**src/rtl/apb_script_master.sv**
```systemverilog
// APB master sequencer: runs a loaded script of WRITE / READ / POLL entries
// against an APB slave, with wait-state timeout, PSLVERR and poll-limit aborts.
module apb_script_master #(
    parameter int AW       = 32,
    parameter int DW       = 32,
    parameter int DEPTH    = 32,
    parameter int TIMEOUT  = 255,
    parameter int POLL_MAX = 15,
    parameter int PW       = $clog2(DEPTH)
) (
    input  logic          clk,
    input  logic          rst,
    input  logic          ld_en,
    input  logic [PW-1:0] ld_idx,
    input  logic [1:0]    ld_op,
    input  logic [AW-1:0] ld_addr,
    input  logic [DW-1:0] ld_data,
    input  logic [DW-1:0] ld_mask,
    input  logic          start,
    input  logic          abort,
    output logic          busy,
    output logic          done,
    output logic          error,
    output logic [1:0]    err_code,
    output logic [PW-1:0] pc,
    output logic [DW-1:0] rd_data,
    output logic          rd_valid,
    output logic [AW-1:0] paddr,
    output logic          pwrite,
    output logic          psel,
    output logic          pen,
    output logic [DW-1:0] pwdata,
    input  logic [DW-1:0] prdata,
    input  logic          pready,
    input  logic          pslverr
);

    localparam logic [1:0] OP_END   = 2'b00;
    localparam logic [1:0] OP_WRITE = 2'b01;
    localparam logic [1:0] OP_POLL  = 2'b11;
    localparam int TW = $clog2(TIMEOUT + 1);
    localparam int QW = $clog2(POLL_MAX + 1);

    typedef enum logic [2:0] {IDLE, FETCH, SETUP, ACCESS, DONE} state_t;

    typedef struct packed {
        logic [1:0]    op;
        logic [AW-1:0] addr;
        logic [DW-1:0] data;
        logic [DW-1:0] mask;
    } entry_t;

    entry_t        mem [DEPTH];
    entry_t        cur;
    state_t        state;
    logic [TW-1:0] wait_cnt;
    logic [QW-1:0] poll_cnt;
    logic          abort_q;
    logic          poll_hit;
    logic          last_entry;

    // The script is only written while idle, so reading it at pc is stable for a whole run.
    assign cur        = mem[pc];
    assign poll_hit   = (prdata & cur.mask) == (cur.data & cur.mask);
    assign last_entry = abort_q || abort || (pc == PW'(DEPTH - 1));

    always_ff @(posedge clk) begin
        if (ld_en && !busy)
            mem[ld_idx] <= '{op: ld_op, addr: ld_addr, data: ld_data, mask: ld_mask};
    end

    always_ff @(posedge clk or negedge rst) begin
        if (!rst) begin
            state    <= IDLE;
            busy     <= 1'b0;
            done     <= 1'b0;
            error    <= 1'b0;
            err_code <= 2'b00;
            pc       <= '0;
            rd_data  <= '0;
            rd_valid <= 1'b0;
            paddr    <= '0;
            pwrite   <= 1'b0;
            psel     <= 1'b0;
            pen      <= 1'b0;
            pwdata   <= '0;
            wait_cnt <= '0;
            poll_cnt <= '0;
            abort_q  <= 1'b0;
        end else begin
            done     <= 1'b0;
            rd_valid <= 1'b0;
            if (busy && abort)
                abort_q <= 1'b1;
            case (state)
                IDLE: begin
                    if (start) begin
                        state    <= FETCH;
                        pc       <= '0;
                        error    <= 1'b0;
                        err_code <= 2'b00;
                        busy     <= 1'b1;
                        abort_q  <= 1'b0;
                    end
                end
                FETCH: begin
                    if (cur.op == OP_END) begin
                        state <= DONE;
                        done  <= 1'b1;
                    end else begin
                        paddr    <= cur.addr;
                        pwrite   <= (cur.op == OP_WRITE);
                        pwdata   <= (cur.op == OP_WRITE) ? cur.data : '0;
                        poll_cnt <= '0;
                        psel     <= 1'b1;
                        state    <= SETUP;
                    end
                end
                SETUP: begin
                    pen      <= 1'b1;
                    wait_cnt <= '0;
                    state    <= ACCESS;
                end
                ACCESS: begin
                    if (!pready) begin
                        if (wait_cnt == TW'(TIMEOUT - 1)) begin
                            error    <= 1'b1;
                            err_code <= 2'b10;
                            psel     <= 1'b0;
                            pen      <= 1'b0;
                            done     <= 1'b1;
                            state    <= DONE;
                        end else begin
                            wait_cnt <= wait_cnt + TW'(1);
                        end
                    end else if (pslverr) begin
                        error    <= 1'b1;
                        err_code <= 2'b01;
                        psel     <= 1'b0;
                        pen      <= 1'b0;
                        done     <= 1'b1;
                        state    <= DONE;
                    end else begin
                        if (cur.op != OP_WRITE) begin
                            rd_data  <= prdata;
                            rd_valid <= 1'b1;
                        end
                        if (cur.op == OP_POLL && !poll_hit) begin
                            pen <= 1'b0;
                            if (poll_cnt == QW'(POLL_MAX - 1)) begin
                                error    <= 1'b1;
                                err_code <= 2'b11;
                                psel     <= 1'b0;
                                done     <= 1'b1;
                                state    <= DONE;
                            end else begin
                                // Retry keeps psel high and re-enters SETUP on the same address.
                                poll_cnt <= poll_cnt + QW'(1);
                                state    <= SETUP;
                            end
                        end else begin
                            psel <= 1'b0;
                            pen  <= 1'b0;
                            if (last_entry) begin
                                done  <= 1'b1;
                                state <= DONE;
                            end else begin
                                pc    <= pc + PW'(1);
                                state <= FETCH;
                            end
                        end
                    end
                end
                DONE: begin
                    busy  <= 1'b0;
                    state <= IDLE;
                end
                default: state <= IDLE;
            endcase
        end
    end

endmodule

```
**config.mk**
```make
export PLATFORM = ihp-sg13g2
export DESIGN_NAME = apb_script_master
export DESIGN_NICKNAME = d
export VERILOG_FILES = /design/src/rtl/apb_script_master.sv
export SDC_FILE = /design/constraint.sdc
export NUM_CORES = 2
export LEC_CHECK = 0
export BUFFER_PORTS_ARGS = -buffer_cell sg13g2_buf_4
export CELL_PAD_IN_SITES_DETAIL_PLACEMENT = 1
export CELL_PAD_IN_SITES_GLOBAL_PLACEMENT = 2
export CORE_MARGIN = 35
export CORE_UTILIZATION = 40
export CTS_CLUSTER_DIAMETER = 100
export DETAILED_ROUTE_END_ITERATION = 16
export GPL_TIMING_DRIVEN = 0
export HOLD_SLACK_MARGIN = 0.1
export PLACE_DENSITY_LB_ADDON = 0.1
export SKIP_CTS_REPAIR_TIMING = 1
export SYNTH_ARGS = -nofsm -noshare
export SYNTH_HDL_FRONTEND = slang
export SYNTH_SLANG_ARGS = --single-unit
export TNS_END_PERCENT = 20
```
**constraint.sdc**
```tcl
create_clock -name clk -period 2.95 [get_ports clk]
set_input_delay 0.4425 -clock clk [delete_from_list [all_inputs] [get_ports clk]]
set_output_delay 0.4425 -clock clk [all_outputs]
set_load 0.02 [all_outputs]
```
**ihp-sg13g2_excerpts/config.mk**
```make
# Excerpt of ihp-sg13g2/config.mk
# The design's config.mk overrides what is set with ?=.
export DONT_USE_CELLS += \
sg13g2_lgcp_1 \
sg13g2_sighold \
sg13g2_slgcp_1 \
sg13g2_dfrbp_2
export CORE_MARGIN ?= 17.5
export PLACE_DENSITY ?= 0.65
export MIN_ROUTING_LAYER    ?= Metal2
export MAX_ROUTING_LAYER    ?= Metal5
```
**ihp-sg13g2_excerpts/tech.lef**
```lef
# Excerpt of ihp-sg13g2/lef/sg13g2_tech.lef
LAYER Metal2
  TYPE ROUTING ;
  DIRECTION VERTICAL ;
  PITCH 0.48 ;
  WIDTH 0.20 ;
END Metal2
LAYER Metal3
  TYPE ROUTING ;
  DIRECTION HORIZONTAL ;
  PITCH 0.42 ;
  WIDTH 0.20 ;
END Metal3
LAYER Metal4
  TYPE ROUTING ;
  DIRECTION VERTICAL ;
  PITCH 0.48 ;
  WIDTH 0.20 ;
END Metal4
LAYER Metal5
  TYPE ROUTING ;
  DIRECTION HORIZONTAL ;
  PITCH 0.42 ;
  WIDTH 0.20 ;
END Metal5
# Excerpt of ihp-sg13g2/lef/sg13g2_stdcell.lef
SITE CoreSite
  CLASS CORE ;
  SIZE 0.48 BY 3.78 ;
END CoreSite
```
**ihp-sg13g2_excerpts/setRC.tcl**
```tcl
# Excerpt of ihp-sg13g2/setRC.tcl
# Resistance in kohm and capacitance in pF, per um of wire. Final timing uses extracted values instead.
set_layer_rc -layer Metal2 -resistance 2.53519E-03 -capacitance 1.69121E-04
set_layer_rc -layer Metal3 -resistance 1.54329E-03 -capacitance 1.82832E-04
set_layer_rc -layer Metal4 -resistance 6.31424E-04 -capacitance 1.66454E-04
set_layer_rc -layer Metal5 -resistance 6.84051E-04 -capacitance 8.57431E-05
set_wire_rc -signal -resistance 2.07259E-03 -capacitance 1.73072E-04
set_wire_rc -clock -resistance 2.48603E-03 -capacitance 1.44812E-04
```
**ihp-sg13g2_excerpts/cells.lib**
```liberty
/* Parts of the Liberty data used for synthesis and timing (excerpt, values as in the source).
   Cells: for some kinds of gate, the type with the most total area after synthesis. It also covers
   part of the worst setup path after synthesis. Delay tables are given for some arcs of that path,
   cut to the rows and columns near its slews and loads. Where several tables fit an arc's edges,
   the slowest sets its delay; tables that set no delay on this path are left out. Further tables
   are examples, with their first few index points only. Everything else is left out. */
/* ihp-sg13g2/lib/sg13g2_stdcell_typ_1p20V_25C.lib */
library (sg13g2_stdcell_typ_1p20V_25C) {
  delay_model : table_lookup;
  capacitive_load_unit (1,pf);
  leakage_power_unit : "1pW";
  time_unit : "1ns";
  voltage_unit : "1V";
  input_threshold_pct_fall : 50;
  input_threshold_pct_rise : 50;
  nom_temperature : 25;
  nom_voltage : 1.2;
  output_threshold_pct_fall : 50;
  output_threshold_pct_rise : 50;
  slew_lower_threshold_pct_fall : 20;
  slew_lower_threshold_pct_rise : 20;
  slew_upper_threshold_pct_fall : 80;
  slew_upper_threshold_pct_rise : 80;
  operating_conditions (sg13g2_stdcell_typ_1p20V_25C) {
    process : 1;
    temperature : 25;
    voltage : 1.2;
  }
  power_lut_template (POWER_7x7ds1) {
    variable_1 : input_transition_time;
    variable_2 : total_output_net_capacitance;
  }
  lu_table_template (TIMING_DELAY_7x7ds1) {
    variable_1 : input_net_transition;
    variable_2 : total_output_net_capacitance;
  }
  power_lut_template (passive_POWER_7x1ds1) {
    variable_1 : input_transition_time;
  }
  cell (sg13g2_a21oi_2) {
    area : 14.5152;
    pin (Y) {
      direction : "output";
      function : "!((A1*A2)+B1)";
      timing () {
        related_pin : "A1";
        timing_sense : negative_unate;
        timing_type : combinational;
        cell_fall (TIMING_DELAY_7x7ds1) {
          index_1 ("0.0966, 0.174, 0.3294");
          index_2 ("0.001, 0.0468, 0.078");
          values ( \
            "0.0637239, 0.17566, 0.240317", \
            "0.0806653, 0.212489, 0.280869", \
            "0.103948, 0.270867, 0.350547" \
          );
        }
      }
    }
    pin (A1) {
      direction : "input";
      capacitance : 0.00581304;
    }
    pin (A2) {
      direction : "input";
      capacitance : 0.00608028;
    }
    pin (B1) {
      direction : "input";
      capacitance : 0.00564011;
    }
  }
  cell (sg13g2_buf_1) {
    area : 7.2576;
    cell_leakage_power : 110.317;
    pin (X) {
      direction : "output";
      function : "A";
    }
    pin (A) {
      direction : "input";
      capacitance : 0.00226339;
    }
  }
  cell (sg13g2_buf_16) {
    area : 45.36;
    pin (X) {
      direction : "output";
      function : "A";
      timing () {
        related_pin : "A";
        timing_sense : positive_unate;
        timing_type : combinational;
        cell_rise (TIMING_DELAY_7x7ds1) {
          index_1 ("0.0186, 0.0966, 0.174");
          index_2 ("0.001, 0.3744, 0.624");
          values ( \
            "0.0559696, 0.129942, 0.174003", \
            "0.09361, 0.168776, 0.212744", \
            "0.118026, 0.195208, 0.238981" \
          );
        }
      }
    }
    pin (A) {
      direction : "input";
      capacitance : 0.0170499;
    }
  }
  cell (sg13g2_buf_4) {
    area : 14.5152;
    pin (X) {
      direction : "output";
      function : "A";
      timing () {
        related_pin : "A";
        timing_sense : positive_unate;
        timing_type : combinational;
        cell_rise (TIMING_DELAY_7x7ds1) {
          index_1 ("0.0186, 0.0966, 0.174");
          index_2 ("0.0936, 0.156");
          values ( \
            "0.146472, 0.190494", \
            "0.189354, 0.233147", \
            "0.221334, 0.264958" \
          );
        }
      }
    }
    pin (A) {
      direction : "input";
      capacitance : 0.00370215;
    }
  }
  cell (sg13g2_dfrbpq_1) {
    area : 48.9888;
    cell_leakage_power : 510.516;
    pin (Q) {
      direction : "output";
      function : "IQ";
      timing () {
        related_pin : "CLK";
        timing_sense : non_unate;
        timing_type : rising_edge;
        cell_rise (TIMING_DELAY_7x7ds1) {
          index_1 ("0.0186, 0.0966");
          index_2 ("0.0234, 0.039");
          values ( \
            "0.221556, 0.264872", \
            "0.259702, 0.303134" \
          );
        }
      }
    }
    pin (CLK) {
      direction : "input";
      capacitance : 0.00276968;
      internal_power () {
        rise_power (passive_POWER_7x1ds1) {
          index_1 ("0.0186, 0.0966, 0.174");
          values ( \
            "0.0110468, 0.0106605, 0.0106869" \
          );
        }
      }
    }
    pin (D) {
      direction : "input";
      capacitance : 0.00141962;
    }
    pin (RESET_B) {
      direction : "input";
      capacitance : 0.00508666;
    }
    ff (IQ,IQN) {
      clear : "RESET_B'";
      clocked_on : "CLK";
      next_state : "D";
    }
  }
  cell (sg13g2_mux2_1) {
    area : 18.144;
    cell_leakage_power : 246.339;
    pin (X) {
      direction : "output";
      function : "(!S*A0)+(S*A1)";
      timing () {
        related_pin : "S";
        timing_sense : negative_unate;
        timing_type : combinational;
        when : "(A0 * !A1)";
        cell_rise (TIMING_DELAY_7x7ds1) {
          index_1 ("0.0186, 0.0966");
          index_2 ("0.001, 0.0234");
          values ( \
            "0.115562, 0.184804", \
            "0.148863, 0.218209" \
          );
        }
      }
      internal_power () {
        related_pin : "S";
        rise_power (POWER_7x7ds1) {
          index_1 ("0.0186, 0.0966");
          index_2 ("0.001, 0.0234, 0.039");
          values ( \
            "0.00907677, 0.00945737, 0.00948487", \
            "0.00898543, 0.00934673, 0.00940513" \
          );
        }
      }
    }
    pin (A0) {
      direction : "input";
      capacitance : 0.00278055;
    }
    pin (A1) {
      direction : "input";
      capacitance : 0.00288461;
    }
    pin (S) {
      direction : "input";
      capacitance : 0.00505031;
    }
  }
  cell (sg13g2_nand4_1) {
    area : 10.8864;
    pin (Y) {
      direction : "output";
      function : "!(A*B*C*D)";
      timing () {
        related_pin : "A";
        timing_sense : negative_unate;
        timing_type : combinational;
        cell_fall (TIMING_DELAY_7x7ds1) {
          index_1 ("0.0186, 0.0966");
          index_2 ("0.001, 0.0234");
          values ( \
            "0.0571422, 0.23621", \
            "0.0832838, 0.269501" \
          );
        }
      }
    }
    pin (A) {
      direction : "input";
      capacitance : 0.00287103;
    }
    pin (B) {
      direction : "input";
      capacitance : 0.00301034;
    }
    pin (C) {
      direction : "input";
      capacitance : 0.00302907;
    }
    pin (D) {
      direction : "input";
      capacitance : 0.00299934;
    }
  }
  cell (sg13g2_nor4_2) {
    area : 21.7728;
    pin (Y) {
      direction : "output";
      function : "!(A+B+C+D)";
      timing () {
        related_pin : "A";
        timing_sense : negative_unate;
        timing_type : combinational;
        cell_rise (TIMING_DELAY_7x7ds1) {
          index_1 ("0.0966, 0.174");
          index_2 ("0.001, 0.0468");
          values ( \
            "0.13666, 0.41212", \
            "0.153314, 0.431654" \
          );
        }
      }
    }
    pin (A) {
      direction : "input";
      capacitance : 0.00575888;
    }
    pin (B) {
      direction : "input";
      capacitance : 0.00571716;
    }
    pin (C) {
      direction : "input";
      capacitance : 0.00567206;
    }
    pin (D) {
      direction : "input";
      capacitance : 0.00553397;
    }
  }
  cell (sg13g2_o21ai_1) {
    area : 9.072;
    cell_leakage_power : 126.64;
    pin (Y) {
      direction : "output";
      function : "!((A1+A2)*B1)";
    }
    pin (A1) {
      direction : "input";
      capacitance : 0.00337155;
    }
    pin (A2) {
      direction : "input";
      capacitance : 0.0033406;
    }
    pin (B1) {
      direction : "input";
      capacitance : 0.00320963;
    }
  }
}
```
# == After elaboration in Yosys (flattened, before gate mapping) ==
# Memory sizes are Yosys's and may differ from the RTL's.
# Cells that the tools add are included.
# op_classes
add_sub_neg,3
n_eq_ne,25
muxes,67
bitwise,4
reduce_logical,23
# op_table
cell,count
$and 32x32->32,2
$eq 32x32->1,1
$mux 32,1
$mux 1,30
$mux 5,5
$mux 3,8
$mux 4,5
$ne 2x2->1 const B,10
$mux 8,2
$pmux 8 s2,1
$mux 2,6
$pmux 3 s4,1
$reduce_and 6->1,2
$pmux 1 s2,5
$pmux 5 s2,1
$add 8x1->8 const B,1
$eq 8x8->1 const B,1
$ne 4x4->1 const B,2
$pmux 4 s2,1
$reduce_and 2->1,4
$reduce_and 4->1,2
$reduce_bool 2->1,4
$eq 3x2->1 const B,2
$add 5x1->5 const B,1
other kinds (19),24
# totals
ff_bits,126
mem_bits_rw,3136
input_bits,142
output_inout_bits,110
wordCells,139
n_memories,1
# mem_list
memory,depth,width,read_ports,rd_clocked_by_memory_dff,write_ports,line_no,source
mem,32,98,1,0,1,53,entry_t mem [DEPTH];

# == Depth between registers and ports, before layout ==
# An unclocked memory read counts as a cell.
# depth
word_depth,9
mapped_depth,19
ltp_nobuf,11

# == Worst setup path before layout ==
# No wires, ideal clock.
# synth_timing
path_kind,register -> register
startpoint,register pc[2]
endpoint,register pc[0]
setup_ns,0.118
arrival_time_ns,2.169
t_required_ns,2.832
slack_ns,0.663
path_stages_with_launch,17
path_buffers,7
synth_period_minus_slack_ns,2.287
path_cell_list,dfrbpq_1 -> buf_16 -> buf_16 -> buf_8 -> buf_16 -> buf_4 -> mux4_1 -> mux4_1 -> mux2_1 -> a22oi_1 -> nand4_1 -> nor4_2 -> a21oi_2 -> buf_8 -> nand2b_2 -> buf_8 -> mux2_1
# synth_between
elab_chain_len,7
word_cells_on_any_way,12
classes_between,eq/ne: 5; bitwise: 2; reduce/logical: 4; memory: 1
# synth_rtl
item,line_no,source
"start, declared",25,"output logic [PW-1:0] pc,"
"start signal, assigned",168,pc <= pc + PW'(1);
$mem_v2 32x98,n/a,
$and 32x32->32,64,assign poll_hit = (prdata & cur.mask) == (cur.data & cur.mask);
$eq 32x32->1,64,
$logic_not 1->1,148,if (cur.op == OP_POLL && !poll_hit) begin
$logic_and 1x1->1,148,
$ne 2x2->1 (no source line),n/a,
$reduce_and 6->1 (no source line) *,n/a,
# Mark *: on every way between the ends. The rest lies on a longest branch, timed or not.
# A chain may end at the register's enable or synchronous reset.

# == Worst setup path after layout ==
# layout_timing
startpoint,register pc[2]
endpoint,register pc[2]
# layout_between
elab_chain_len,7
word_cells_on_any_way,18
classes_between,add/sub: 1; eq/ne: 5; mux: 5; bitwise: 2; reduce/logical: 4; memory: 1
# layout_rtl
item,line_no
$mem_v2 32x98,n/a
$and 32x32->32,64
$eq 32x32->1,64
$logic_not 1->1,148
$logic_and 1x1->1,148
$ne 2x2->1 (no source line),n/a
$reduce_and 6->1 (no source line),n/a
# Parallel ways exist; a longest one is shown, timed or not. The select of a mux whose other input is x is not followed.

# == Cells and area after synthesis, for the excerpt's cell types ==
# synth_cell_usage
cell,count,area_um2
dfrbpq_1,3262,159801.5
mux2_1,3482,63177.4
buf_1,798,5791.6
o21ai_1,189,1714.6
buf_16,29,1315.4
buf_4,86,1248.3
nand4_1,18,196.0
nor4_2,4,87.1
a21oi_2,2,29.0
types not in the excerpt (35),1971,41250.3
total,9841,274611.1

# == Worst setup path after synthesis, arc by arc ==
# No wires, ideal clock.
# synth_path_start
path_kind,register -> register
launch_clock_arrival_ns,0.0000
# synth_path_arcs
cell,pins,edges,input_transition_ns,fanout,load_pF,cell_delay_ns
dfrbpq_1,CLK to Q,rise to rise,0.0000,2,0.0373,0.2511
buf_16,A to X,rise to rise,0.1589,4,0.0544,0.1243
buf_16,A to X,rise to rise,0.0338,10,0.0631,0.0756
buf_8,A to X,rise to rise,0.0302,10,0.0809,0.0928
buf_16,A to X,rise to rise,0.0534,10,0.0778,0.0881
buf_4,A to X,rise to rise,0.0345,10,0.0983,0.1586
mux4_1,S0 to X,rise to fall,0.1118,1,0.0027,0.2456
mux4_1,A1 to X,fall to fall,0.0381,1,0.0028,0.1760
mux2_1,A1 to X,fall to fall,0.0382,1,0.0030,0.1118
a22oi_1,A2 to Y,fall to rise,0.0358,1,0.0029,0.0792
nand4_1,A to Y,rise to fall,0.0690,1,0.0058,0.1136
nor4_2,A to Y,fall to rise,0.1072,1,0.0058,0.1676
a21oi_2,A1 to Y,rise to fall,0.1183,1,0.0084,0.0875
buf_8,A to X,fall to fall,0.0604,6,0.0326,0.0942
nand2b_2,A_N to Y,fall to fall,0.0290,1,0.0084,0.1062
buf_8,A to X,fall to fall,0.0412,4,0.0147,0.0786
mux2_1,S to X,fall to rise,0.0219,1,0.0014,0.1182
# synth_path_end
arrival_time_ns,2.1689
t_required_ns,2.8320
slack_ns,0.6631

==> impl_metrics.toml <==
[hold_path]
min_from = "paddr[3]"
hold_class = "register to register"
hold_path_end = "paddr[3]"
whs_path_depth = 2

[clock_network]
cts_buffers = 478
cts_root_buf = "buf_16"
htreeDepth = 6
clk_pin_slew_ps = 30
cts_sinks = 3262
cts_tree = "built"
insertion_delay_ps = 540
clk_path_buf_depth = 4

[placed_design]
place_congestion = 0.515
dp_hpwl_mm = 825
placed_area_sq_um = 306000
dp_cells = 14100
port-buffer-count = 146

[floorplanning]
num_tap_cells = 0
rows = 218
ios = 252
core_area_sq_um = 683000
die_w_um = 899
die_h_um = 899
die-area_sq_um = 807000
start_util_pct = 40.2

[sta]
fmax_mhz = 235
setup_viol = 1657
fin_crit_ps = 4260
worst_slack_ps = -1310
drv_fanout = 9
hold_violations = 0
drv_slew = 0
tightest_slew_ps = 1000
grt_setup_unrepaired = "true"
hold_slack_ps = 285
slew-limit-headroom_pct = 60.0
finalCritPeriodShare_pct = 144
fin_worst_skew_ps = 26.4

[logic_synthesis]
synth_ff_type = "dfrbpq_1"
yosysSeqAreaShare_pct = 58.2
synthTopCellsByArea = "dfrbpq_1, mux2_1, mux4_1, buf_1, buf_8"
synthCells = 9841
yosysUniqueCellTypes = 44
yosys_warnings = 1
synth_largest_area_cell = "dfrbpq_1"
syn_avg_cell_area_sq_um = 27.9
synth_top_area_share_pct = 58.2
ys_ff_latch = 3262
syn_area_sq_um = 275000

[pwr]
p_leak_nw = 22900
internal-power_mw = 107
irDropWorstVdd_v = 0.00676
clkPwrFrac_pct = 30.1
sequentialPowerShare_pct = 58.5
power_density_nw_per_um2 = 387
comb_power_share_pct = 11.4
power.switching_mw = 24.4
p_sw_share_pct = 18.5
p_total_mw = 132

[setup_path]
ff2ff_setup_slack_ps = -1310
r2r-start = "pc[2]"
crit_required_ps = 3230
cp.arrival_ps = 4540
crit_type = "register to register"
reg2reg_to = "pc[2]"
crit_path_end_kind = "register"
worstPathMaxFanout = 8
r2r_cells = 22
start_kind = "register"

[grt]
grt_pass1_wl_mm = 1310
grt_max_degree = 17
antenna_found_initial = 87
grt_pass1_vias = 103000
grt_use_total_pct = 16.0
gr-total-overflow = 0

[detailed_routing]
wl_metal3_mm = 449
metal2_length_mm = 509
wirelength_mm = 1040
dr.pass1.iters = 5
vias_per_cell = 6.99
via_count = 104000
postRouteAntennaNets = 0
drc_errors = 0
drt_iter0_markers = 9899
metal4_length_mm = 82.0
wl_per_cell_um = 70.2

[final_layout]
final_cell_area_sq_um = 341000
final_cells = 14900
areaGrowthSynthToFinish_pct = 24.0
finish.utilization_pct = 49.9
drive_gt1_share_pct = 9.44
nets = 15000
fillCellCount = 39400

[flow_run]
maxCapViolations = 0

[run_status]
violations = "max-fanout violations, negative setup slack"
status = "finished with violations"
## how the worst max path moves through the flow
stage          start    endpoint  depth (start not counted)
2_1_floorplan  pc[2]       pc[0]                         16
3_3_place_gp   pc[0]       pc[3]                         16
3_5_place_dp   pc[2]  pwdata[12]                         24
4_1_cts        pc[2]       pc[3]                         25
5_1_grt        pc[0]       pc[3]                         20
6_report       pc[2]       pc[2]                         22
## metrics by stage
stage	setup WS (ps)	setup TNS, ps
after CTS	-5970	-784180
after global placement	-2170	-273160
after detailed placement	-5950	-1160050
after floorplan	663	0
final	-1310	-291180
after global routing	-1550	-513730
## Yosys cell counts (86+ instances only)
cell / number
buf_1: 798
mux2_1: 3482
nand2_1: 137
a21oi_1: 96
dfrbpq_1: 3262
buf_4: 86
mux4_1: 734
a22oi_1: 99
buf_2: 88
buf_8: 130
o21ai_1: 189
nand2b_1: 87
nor2_1: 205
## sequential cells by signal, indices dropped and copies added (netlist names), 2 cells and up
signal	count
state	3
mem	3136
pwdata	32
poll_cnt	4
wait_cnt	8
rd_data	32
pc	5
err_code	2
paddr	32
## power groups by stage
stage	Combinational [mW]	Sequential (mW)	Clock, mW
after detailed placement	14.1	77.5	0
after floorplan	9.49	76.2	0
final	15.0	77.1	39.7
after global placement	13.4	77.0	0
after CTS	14.3	77.0	39.4
after global routing	16.0	77.7	41.0
## cells in the final DEF, fill, tap and decap left out, types with 118 or more instances in the layout
cell type,count
buf_16,670
dlygate4sd3_1,133
nand2_1,127
buf_8,248
buf_1,1574
nor2_1,201
tiehi,3136
o21ai_1,189
mux2_1,3473
buf_4,274
dfrbpq_1,3257
buf_2,118
mux4_1,734
## worst max-delay path: stages, from the launching register on
cell and delay [ps]:
dfrbpq_2 220, buf_16 100, buf_16 70, buf_16 70
buf_16 80, buf_8 140, buf_8 140, buf_8 170
buf_8 160, buf_16 120, mux4_1 240, nand2_2 40
nand3_1 100, o21ai_1 80, o21ai_1 380, o21ai_1 300
nand3_1 400, nor4_2 350, a21oi_2 170, buf_8 120
nand2b_2 110, buf_8 80, o21ai_1 330
## cell families after synthesis
group | Yosys count | synth area share, %
buffers and inverters | 1162 | 4.52
and+or+nand+nor | 728 | 2.30
muxes | 4221 | 33.2
other | 1 | 0.00264
AOI/OAI and AO/OA | 433 | 1.58
DFF | 3262 | 58.2
xor gates and xnor gates | 34 | 0.180
## area by class of cell
| class | count | area, sq um | share of cell area, % |
|---|---|---|---|
| Timing Repair Buffer | 1370 | 17400 | 5.12 |
| Clock inverter | 6 | 39.9 | 0.0117 |
| Inverter | 31 | 220 | 0.0645 |
| Clock buffer | 517 | 23500 | 6.89 |
| Sequential cell | 3262 | 160000 | 46.9 |
| Tie cell | 3136 | 22800 | 6.68 |
| Buffer | 1130 | 14000 | 4.11 |
| Multi-Input combinational cell | 5416 | 103000 | 30.2 |
| Antenna cell | 20 | 109 | 0.0320 |
## routing by layer
metal | vias to the layer above | track usage (%) | share of wire (%)
Metal5 | - | 0.209 | 0.41
Metal4 | 246 | 2.85 | 7.9
Metal3 | 4439 | 25.0 | 43
Metal2 | 52800 | 37.1 | 49
Metal1 | 46500 | - | -
Note: power is estimated with default switching activity, not from simulation.
